**src/rtl/beacon_period_tracker.sv**
```systemverilog
// Beacon period tracker: timestamps det_i rising edges against the upstream
// ms count, measures wrap-aware intervals, window-checks them and tracks lock.
// Ports: clk, rst_n (async, active low), det_i, count_i[CW] -> interval_o[CW],
// interval_valid_o, in_window_o, locked_o, timeout_o
// (+ miss_count_o[8] with BEACON_PERIOD_TRACKER_STATS_EN).
module beacon_period_tracker #(
  parameter int MAX_COUNT    = 4095,
  parameter int PERIOD_MIN   = 700,
  parameter int PERIOD_MAX   = 1300,
  parameter int LOCK_CNT     = 3,
  parameter int MISS_TIMEOUT = 2000,
  localparam int CW          = $clog2(MAX_COUNT)
) (
  input  logic          clk,
  input  logic          rst_n,
  input  logic          det_i,
  input  logic [CW-1:0] count_i,
  output logic [CW-1:0] interval_o,
  output logic          interval_valid_o,
  output logic          in_window_o,
  output logic          locked_o,
  output logic          timeout_o
`ifdef BEACON_PERIOD_TRACKER_STATS_EN
  ,
  output logic [7:0]    miss_count_o
`endif
);

  if (!(PERIOD_MAX < MISS_TIMEOUT && MISS_TIMEOUT < MAX_COUNT &&
        LOCK_CNT >= 1 && LOCK_CNT <= 15)) begin : g_param_err
    $error("beacon_period_tracker: illegal parameter set");
  end

  localparam int            MOD_I = MAX_COUNT + 1;
  localparam logic [CW:0]   MOD   = MOD_I[CW:0];
  localparam logic [CW-1:0] P_MIN = PERIOD_MIN[CW-1:0];
  localparam logic [CW-1:0] P_MAX = PERIOD_MAX[CW-1:0];
  localparam logic [CW-1:0] T_OUT = MISS_TIMEOUT[CW-1:0];
  localparam logic [3:0]    L_CNT = LOCK_CNT[3:0];

  localparam logic [1:0] S_IDLE   = 2'd0;
  localparam logic [1:0] S_ARMED  = 2'd1;
  localparam logic [1:0] S_LOCKED = 2'd2;

  logic [1:0]    state_q, state_d;
  logic          det_q;
  logic [CW-1:0] last_ts_q, last_ts_d;
  logic [3:0]    good_cnt_q, good_cnt_d;
  logic [CW-1:0] interval_q, interval_d;
  logic          valid_q, valid_d;
  logic          in_win_q, in_win_d;
  logic          timeout_q, timeout_d;
  logic [7:0]    miss_q, miss_d;

  logic          edge_w;
  logic [CW:0]   sub_w;
  logic [CW:0]   diff_full;
  logic [CW-1:0] diff;
  logic          win;
  logic          expired;
  logic          miss_evt;

  assign edge_w = det_i & ~det_q;
  assign sub_w  = {1'b0, count_i} - {1'b0, last_ts_q};
  // Borrow means the counter wrapped since the last timestamp.
  assign diff_full = sub_w[CW] ? sub_w + MOD : sub_w;
  assign diff      = diff_full[CW-1:0];
  assign win       = (diff >= P_MIN) && (diff <= P_MAX);
  assign expired   = diff > T_OUT;

  always_comb begin
    state_d    = state_q;
    last_ts_d  = last_ts_q;
    good_cnt_d = good_cnt_q;
    interval_d = interval_q;
    valid_d    = 1'b0;
    in_win_d   = in_win_q;
    timeout_d  = 1'b0;
    miss_evt   = 1'b0;
    unique case (state_q)
      S_IDLE: begin
        if (edge_w) begin
          last_ts_d  = count_i;
          good_cnt_d = 4'd0;
          state_d    = S_ARMED;
        end
      end
      S_ARMED, S_LOCKED: begin
        if (edge_w) begin
          interval_d = diff;
          valid_d    = 1'b1;
          last_ts_d  = count_i;
          in_win_d   = win;
          if (!win) begin
            good_cnt_d = 4'd0;
            state_d    = S_ARMED;
            miss_evt   = 1'b1;
          end else if (state_q == S_ARMED) begin
            good_cnt_d = good_cnt_q + 4'd1;
            if (good_cnt_q + 4'd1 == L_CNT) state_d = S_LOCKED;
          end
        end else if (expired) begin
          timeout_d  = 1'b1;
          good_cnt_d = 4'd0;
          state_d    = S_IDLE;
          miss_evt   = 1'b1;
        end
      end
      default: state_d = S_IDLE;
    endcase
    miss_d = (miss_evt && miss_q != 8'hFF) ? miss_q + 8'd1 : miss_q;
  end

  always_ff @(posedge clk or negedge rst_n) begin
    if (!rst_n) begin
      state_q    <= S_IDLE;
      det_q      <= 1'b0;
      last_ts_q  <= '0;
      good_cnt_q <= '0;
      interval_q <= '0;
      valid_q    <= 1'b0;
      in_win_q   <= 1'b0;
      timeout_q  <= 1'b0;
      miss_q     <= '0;
    end else begin
      state_q    <= state_d;
      det_q      <= det_i;
      last_ts_q  <= last_ts_d;
      good_cnt_q <= good_cnt_d;
      interval_q <= interval_d;
      valid_q    <= valid_d;
      in_win_q   <= in_win_d;
      timeout_q  <= timeout_d;
      miss_q     <= miss_d;
    end
  end

  assign interval_o       = interval_q;
  assign interval_valid_o = valid_q;
  assign in_window_o      = in_win_q;
  assign locked_o         = (state_q == S_LOCKED);
  assign timeout_o        = timeout_q;

`ifdef BEACON_PERIOD_TRACKER_STATS_EN
  assign miss_count_o = miss_q;
`else
  logic unused_miss;
  assign unused_miss = ^miss_q;
`endif

endmodule

```
**config.mk**
```make
export PLATFORM = ihp-sg13g2
export DESIGN_NAME = beacon_period_tracker
export DESIGN_NICKNAME = d
export VERILOG_FILES = /design/src/rtl/beacon_period_tracker.sv
export SDC_FILE = /design/constraint.sdc
export NUM_CORES = 1
export LEC_CHECK = 0
export BUFFER_PORTS_ARGS = -buffer_cell sg13g2_buf_2
export CORE_AREA = 18 18 141 113
export DETAILED_ROUTE_END_ITERATION = 8
export DIE_AREA = 0 0 159 131
export GPL_TIMING_DRIVEN = 0
export PLACE_DENSITY = 0.64
export SLEW_MARGIN = 25
export SYNTH_ARGS = -nofsm -noshare
export SYNTH_HDL_FRONTEND = slang
export SYNTH_SLANG_ARGS = --single-unit
```
**constraint.sdc**
```tcl
create_clock -name clk -period 4.1 [get_ports clk]
set_clock_uncertainty 0.1 [all_clocks]
set_input_delay 0.82 -clock clk [delete_from_list [all_inputs] [get_ports clk]]
set_output_delay 0.82 -clock clk [all_outputs]
set_load 0.02 [all_outputs]
```
# [After elaboration in Yosys (flattened, before gate mapping)]
# Cells that the tools add are included.
# W data, S select, Z words.
[totals] inputBits=15 regBits=34 latch_bits=0 rom_bits=0 memories=0 ramBits=0
[classes] bitwise_logic=2 n_lt_le_gt_ge=3 reduce_logical=9 multipliers=0 add_sub_neg=3 n_mux=19 div=0 n_eq_ne=7 shifts=0
[ops] cell="$mux W4" n=5
[ops] cell="$sub A12 B12 Y13" n=1
[ops] cell="$add A12 B1 Y12 const B" n=1
[ops] cell="$ge A12 B10 Y1 const B" n=1
[ops] cell="$gt A12 B11 Y1 const B" n=1
[ops] cell="$le A12 B11 Y1 const B" n=1
[ops] cell="$mux W12" n=1
[ops] cell="$mux W2" n=6
[ops] cell="$ne A4 B4 Y1 const B" n=2
[ops] cell="$pmux W4 S2" n=1
[ops] cell="$reduce_and A4 Y1" n=2
[ops] cell="$mux W1" n=5
[ops] cell="$add A4 B1 Y4 const B" n=1
[ops] cell="$eq A4 B2 Y1 const B" n=1
[ops] cell="$pmux W2 S2" n=1
[ops] cell="$reduce_and A2 Y1" n=2
[ops] cell="$ne A3 B3 Y1 const B" n=1
[ops] cell="$reduce_or A3 Y1" n=1
[ops] cell="$eq A2 B1 Y1 const B" n=1
[ops] cell="$eq A2 B2 Y1 const B" n=1
[ops] cell="$logic_not A2 Y1" n=1
[ops] cell="$ne A2 B2 Y1 const B" n=1
[ops] cell="$reduce_bool A2 Y1" n=1
[ops] cell="$reduce_or A2 Y1" n=1
[ops] cell="3 further kinds" n=3

# [Depth between registers and ports, before layout]
# Gate-level depths: netlist (run 1).
[logic_depth] word_depth=8 mapped_depth=12

# [Least setup slack after synthesis (run 1)]
# OpenSTA, ideal clock, no wires.
[synth_timing] kind="input to register" start="input port count_i[1]" end="register good_cnt_q[3]" required_time_ns=3.876 arrival_time_ns=2.470 path_slack_ns=1.406 stages=11 setup_time_ns=0.124 cell_sequence="nand2b_1 > a221oi_1 > o21ai_1 > and2_1 > a221oi_1 > xor2_1 > a21o_1 > a22oi_1 > nor2_2 > and3_1 > or4_1"
[synth_via] elab_chain_cells=8
[synth_lines] element="start: declaration" line="17" text="input logic [CW-1:0] count_i,"
[synth_lines] element="$sub A12 B12 Y13 *" line="64" text="assign sub_w = {1'b0, count_i} - {1'b0, last_ts_q};"
[synth_lines] element="$add A12 B1 Y12" line="66" text="assign diff_full = sub_w[CW] ? sub_w + MOD : sub_w;"
[synth_lines] element="$mux W12 *" line="66"
[synth_lines] element="$ge A12 B10 Y1 / $le A12 B11 Y1 (equally long branches)" line="68" text="assign win = (diff >= P_MIN) && (diff <= P_MAX);"
[synth_lines] element="$logic_and A1 B1 Y1" line="68"
[synth_lines] element="$mux W4" line="94" text="if (!win) begin"
[synth_lines] element="$mux W4" line="89" text="if (edge_w) begin"
[synth_lines] element="$pmux W4 S2" line="80" text="unique case (state_q)"
[synth_lines] element="end signal: assignment" line="129" text="good_cnt_q <= good_cnt_d;"
[synth_lines] element="end: declaration" line="48" text="logic [3:0] good_cnt_q, good_cnt_d;"
# Mark *: on every way between the ends. The rest lies on a longest branch, timed or not.
# A chain may end at the register's enable or synchronous reset.

# [Final worst setup path (run 1)]
# Same ends and word-level chain as after synthesis.

==> reports/qor.yml, run 1 <==
cts:
  cts_buffer_depth: 2
  cts.sinks: 34
  cts_buffers: 9
  hold_buffers: 0
  htreeDepth: 3
  clockRootBuffer: "buf_4"
  postCtsResizedCells: 0
  clk_latency_ns: 0.24
  cts_setup_buffers: 0
  clk_pin_slew_ns: 0.04
  cts_tree: "done"
synthesis:
  ys_seq_elements: 34
  mappedNetlistArea_mm2: 0.00419
  synth_top_area_frac: 0.397
  synthMuxAreaShare: 0.0480
  synth_comb_area_leader: "simple AND/OR/NAND/NOR gates"
  syn_area_per_cell_um2: 14.5
  synth_xor_area_frac: 0.0450
  synth-simple-area-share: 0.275
  synth_nets: 305
  synth_largest_area_cell: "dfrbpq_1"
  synth_ff_type: "dfrbpq_1"
  synth_area_leaders: "dfrbpq_1, o21ai_1, mux2_1"
  synth-compound-area-share: 0.200
  synthCells: 290
  yosys_warnings: 1
  ys_types: 31
  ys_seq_area_frac: 0.397
route:
  drt_iter0_drc: 129
  drtPass1Iterations: 4
  drtAntennaViolNets: 0
  wl_per_cell_um: 24.8
  drc: 0
  vias_per_cell: 6.44
  wirelength_mm: 8.55
  num_vias: 2215
place:
  dp_hpwl_mm: 6.72
  io_buffer_count: 29
  place.gp.congestion: 0.468
  pre_cts_ws_ns: 0.847
job:
  maxCapViolations: 0
sta:
  max_freq_mhz: 327
  worst_pin_slew_ns: 0.387
  relSlewSlack: 0.846
  fin_ws_ns: 1.04
  drv_fanout: 0
  rsz0062_at_grt: "no"
  hold_viol: 0
  drv_slew: 0
  period_share: 0.746
  fin_crit_ns: 3.06
  timing.setup.tns_ns: 0
  setup_viol: 0
floorplan:
  placementRows: 24
  num_tap_cells: 0
  dieArea_mm2: 0.0208
  num_io_pins: 31
  die_w_um: 159
  fp.dieH_um: 131
  start_util: 0.378
  core_region_area_mm2: 0.0111
power:
  ir_worst_vdd_mv: 2.10
  p_per_area_mw_per_mm2: 238
  power.leakage_nw: 412
setup_path:
  startpoint: "count_i[1]"
  endpoint_kind: "flop"
  crit_chain: "buf_2 > nand2b_1 > a221oi_1 > o21ai_1 > and2_1 > a221oi_1 > xor2_1 > a21o_1 > a22oi_1 > nor2_2 > and3_1 > or4_1"
  endpoint: "good_cnt_q[3]"
  critPathMaxStageDelay_ns: 0.35
  timing.rr.end: "good_cnt_q[3]"
  crit_type: "in -> reg"
  cp_slowest_cell: "a221oi_1"
  reg2regPathDepth: 11
  worst-r2r-setup-slack_ns: 1.47
  reg2reg_from: "last_ts_q[1]"
  startpoint_type: "input pin"
  worstPathArrival_ns: 3.07
  crit_path_max_fanout: 6
  cp_common_cell: "a221oi_1"
  required_ns: 4.11
cells_and_area:
  drive_gt1_frac: 0.137
  antenna_cells: 0
  area_growth_pct: 11.9
  fin_util: 0.423
  fin_nets: 355
worst_hold_path:
  hold_path.class: "reg -> reg"
global_route:
  grt_pass1_vias: 2309
  grt_pass1_wl_mm: 14.3
  gr-total-overflow: 0
  antenna_found_initial: 0
  grt_max_degree: 9
  grtUsageTotal: 0.0595
run_status:
  status: "finished clean"
## per-layer routing
| layer | vias to the layer above | wire length (um) | GRT usage |
|---|---|---|---|
| Metal3 | 40 | 4470 | 0.109 |
| Metal1 | 1162 | - | - |
| Metal5 | - | 4 | 0 |
| Metal4 | 2 | 164 | 0 |
| Metal2 | 1011 | 3910 | 0.131 |
## power by group
| part | total [W] | internal, W | switching, W |
|---|---|---|---|
| sequential | 0.000603 | 0.000565 | 0.0000385 |
| clock | 0.000176 | 0.0000849 | 0.0000908 |
| combinational | 0.000338 | 0.000136 | 0.000202 |
| total | 0.00112 | 0.000786 | 0.000331 |
## worst min-delay path by stage
stage,endpoint,start,depth (start not counted)
detailed placement,interval_o[3],interval_o[3],2
CTS,interval_o[3],interval_o[3],2
floorplan,last_ts_q[3],last_ts_q[3],2
global placement,interval_o[8],interval_o[8],2
global route,interval_o[2],interval_o[2],2
finish,interval_o[3],interval_o[3],2
## registers in the layout, summed over array words and instances (netlist names)
| name | flops |
|---|---|
| last_ts_q | 12 |
| good_cnt_q | 4 |
| timeout_o | 1 |
| in_window_o | 1 |
| interval_o | 12 |
| state_q | 2 |
| det_q | 1 |
| interval_valid_o | 1 |
## Yosys cell counts (2+ instances only)
master and n:
o21ai_1 40, dfrbpq_1 34, nand2_1 25, inv_1 20
a21oi_1 17, nand2b_1 16, nand3_1 13, nor2_1 13
nor2b_1 12, and2_1 10, mux2_1 10, nor3_1 10
xnor2_1 10, a221oi_1 9, a21o_1 8, a22oi_1 7
nand4_1 6, buf_1 5, and3_1 4, or2_1 4
xor2_1 3, nor2_2 2, nor4_2 2, or3_1 2
or4_1 2
## layout by cell type (no fill, tap or decap), types with 3 or more instances in the layout
cell type | Yosys | final
xor2_1 | 3 | 3
nor2b_1 | 12 | 12
nand4_1 | 6 | 6
buf_4 | 0 | 9
nand2_1 | 25 | 25
mux2_1 | 10 | 10
nand3_1 | 13 | 13
or2_1 | 4 | 4
buf_2 | 0 | 29
nor2_1 | 13 | 13
dfrbpq_1 | 34 | 34
nand2b_1 | 16 | 16
a21o_1 | 8 | 8
o21ai_1 | 40 | 40
inv_1 | 20 | 26
and2_1 | 10 | 10
xnor2_1 | 10 | 10
nor3_1 | 10 | 10
a221oi_1 | 9 | 9
buf_1 | 5 | 15
and3_1 | 4 | 4
a21oi_1 | 17 | 17
a22oi_1 | 7 | 7
## metrics by stage
stage               instance area [um^2]  instances  total power [W]  hold slack, ns
floorplan                           4190        290         0.000828           0.189
finish                              4690        344          0.00112           0.185
global placement                    4460        319         0.000934           0.171
detailed placement                  4530        329         0.000946           0.175
CTS                                 4690        344          0.00112           0.189
global route                        4690        344          0.00119           0.201
## layout make-up
class                      count  area [um^2]
fill                         734         6410
multi-input combinational    231         2380
sequential                    34         1670
timing repair buffer          39          336
clock buffer                   9          131
inverter                      20          109
buffer                         5         36.3
clock inverter                 6         32.7
## worst max-delay path, delay by kind of cell
family                 cells  cell delay (ns)
XOR/XNOR                   1             0.20
buffers and inverters      1             0.08
AO/OA/AOI/OAI              5             1.29
AND/OR/NAND/NOR            5             0.66
## cell families after synthesis
| group | count (synthesis) |
|---|---|
| compound gates | 82 |
| xor+xnor | 13 |
| buf+inv | 25 |
| flops | 34 |
| mux | 11 |
| simple gates | 125 |
Power figures use the tool's default switching activity.
==> inputs of run 2 (changes only) <==
--- a/config.mk
+++ b/config.mk
@@ -10,7 +10,7 @@
 export DETAILED_ROUTE_END_ITERATION = 8
 export DIE_AREA = 0 0 159 131
 export GPL_TIMING_DRIVEN = 0
-export PLACE_DENSITY = 0.64
+export PLACE_DENSITY = 0.66
 export SLEW_MARGIN = 25
 export SYNTH_ARGS = -nofsm -noshare
 export SYNTH_HDL_FRONTEND = slang
==> constraint.sdc (replaced) <==
create_clock -name clk -period 2.8 [get_ports clk]
set_clock_uncertainty 0.1 [all_clocks]
set_input_delay 0.56 -clock clk [delete_from_list [all_inputs] [get_ports clk]]
set_output_delay 0.56 -clock clk [all_outputs]
set_load 0.02 [all_outputs]
==> reports/qor.yml, run 2 (synthesis results as in run 1) <==
sta:
  rsz0062_at_grt: "no"  # unchanged
  drv_fanout: 0  # unchanged
  setup_viol: 0  # unchanged
  fin_crit_ns: 2.52
  fin_ws_ns: 0.277  # was 1.04 ns
  drv_slew: 0  # unchanged
  max_freq_mhz: 396
  relSlewSlack: 0.883  # was 0.846
  period_share: 0.901
  worst_pin_slew_ns: 0.293  # was 0.387 ns
  hold_viol: 0  # unchanged
setup_path:
  crit_path_max_fanout: 8  # was 6
  required_ns: 2.81  # was 4.11 ns
  crit_type: "in -> reg"  # unchanged
  worstPathArrival_ns: 2.53  # was 3.07 ns
  endpoint_kind: "flop"  # unchanged
  startpoint_type: "input pin"  # unchanged
cells_and_area:
  antenna_cells: 0  # unchanged
  fin_nets: 362  # was 355
  fin_util: 0.428  # was 0.423
  final_common_cell: "o21ai_1"  # unchanged
  nFillCells: 717  # was 734
  drive_gt1_frac: 0.142  # was 0.137
  final_cell_mix: "o21ai_1, dfrbpq_1, buf_2, inv_1, nand2_1"  # unchanged
  final_cells: 351  # was 344
  area_growth_pct: 13.2  # was 11.9%
cts:
  cts.sinks: 34  # unchanged
  clockRootBuffer: "buf_4"  # unchanged
  cts_buffers: 9  # unchanged
  postCtsResizedCells: 0  # unchanged
  htreeDepth: 3  # unchanged
  clk_pin_slew_ns: 0.04  # about the same
  cts_tree: "done"  # unchanged
  clk_latency_ns: 0.23  # was 0.24 ns
  cts_buffer_depth: 2  # unchanged
  hold_buffers: 0  # unchanged
place:
  place.gp.congestion: 0.475  # was 0.468
  io_buffer_count: 29  # unchanged
  dp_cells: 328  # was 329
  pre_cts_ws_ns: -0.238  # was 0.847 ns
  dp_hpwl_mm: 6.57  # was 6.72 mm
global_route:
  busiest_layer: "Metal2"  # unchanged
  gr-usage-metal2: 0.131  # unchanged
  grt_max_degree: 9  # unchanged
  use_metal4: 0  # unchanged
  use_metal3: 0.104  # was 0.109
  antenna_found_initial: 0  # unchanged
  grt_pass1_wl_mm: 14.1  # was 14.3 mm
  grt_pass1_vias: 2342  # was 2309
  grtUsageTotal: 0.0581  # was 0.0595
  gr-total-overflow: 0  # unchanged
route:
  wl_metal2_mm: 3.97  # was 3.91 mm
  drt_iter0_drc: 130  # was 129
  wl_per_cell_um: 24.0  # was 24.8 um
  drc: 0  # unchanged
  drtPass1Iterations: 4  # unchanged
  drtAntennaViolNets: 0  # unchanged
  route.metal3.wl_mm: 4.30  # was 4.47 mm
  wirelength_mm: 8.44  # was 8.55 mm
  routed-wl-metal4_um: 164  # unchanged
  vias_per_cell: 6.38  # was 6.44
  num_vias: 2240  # was 2215
power:
  power.leakage_nw: 414  # was 412 nW
  ir_worst_vdd_mv: 9.44  # was 2.10 mV
  p_per_area_mw_per_mm2: 347  # was 238 mW/mm^2
  p_total_w: 0.00165  # was 0.00112 W
floorplan:
  start_util: 0.378  # unchanged
  placementRows: 24  # unchanged
  core_region_area_mm2: 0.0111  # unchanged
  fp.dieH_um: 131  # unchanged
  die_w_um: 159  # unchanged
  num_tap_cells: 0  # unchanged
  dieArea_mm2: 0.0208  # unchanged
  num_io_pins: 31  # unchanged
run_status:
  status: "finished clean"  # unchanged
job:
  maxCapViolations: 0  # unchanged
worst_hold_path:
  hold_path.class: "reg -> reg"  # unchanged
-- run 2: cell types whose count changed in the layout (fill, tap and decap cells not counted) --
cell | previous run | this run
buf_1 | 15 | 19
buf_2 | 29 | 32
-- run 2: final cells by class --
class	instances	area (um^2)	area share
plain buffers	5	36.3	0.00764
inverters	20	109	0.0229
clock inverters	6	32.7	0.00688
repair buffers	46	392	0.0825
multi-input cells	231	2380	0.502
clock buffers	9	131	0.0275
flip-flops and latches	34	1670	0.351
-- run 2: worst paths after layout --
kind / start / endpoint / slack [ns] / depth (start not counted)
min in group asynchronous: rst_n / state_q[0] / 0.58 / 2
hold reg to reg: interval_o[1] / interval_o[1] / 0.18 / 2
hold / removal: interval_o[1] / interval_o[1] / 0.18 / 2
max in group asynchronous: rst_n / in_window_o / 1.59 / 3
setup / recovery: count_i[5] / good_cnt_q[3] / 0.28 / 14
setup reg to reg: last_ts_q[1] / good_cnt_q[3] / 0.46 / 14
-- run 2: through the flow --
stage               instance area [um^2]  TNS [ns]  hold WS, ns
global route                        4750         0        0.216
detailed placement                  4520     -1.20        0.177
global placement                    4460    -0.756        0.173
floorplan                           4190         0        0.189
finish                              4750         0        0.184
CTS                                 4680         0        0.189
-- run 2: layer usage --
metal,share of wire,vias to the layer above
Metal1,-,1176
Metal2,0.47,1021
Metal3,0.51,43
Metal4,0.019,0
Metal5,0,-
-- run 2: power breakdown --
part / internal [W] / switching, W
sequential: 0.000827 / 0.0000573
clock: 0.000124 / 0.000129
combinational: 0.000211 / 0.000297
-- run 2: worst max-delay path: stages --
cell and delay [ns]:
buf_1 0.09, buf_1 0.16, nor2b_1 0.21, a21oi_1 0.14, nand2_1 0.12, nor3_1 0.07, a221oi_1 0.25, a21oi_2 0.14
nor4_2 0.15, a22oi_1 0.14, buf_1 0.10, or4_1 0.19, a221oi_1 0.10, or4_1 0.12
-- run 2: repair_timing --
item | 4_1_cts | 5_1_grt
pin swaps | 1 | 3
setup buffers | 0 | 8
cloned | 0 | 0
endpoints found under the setup margin | 1 | 6
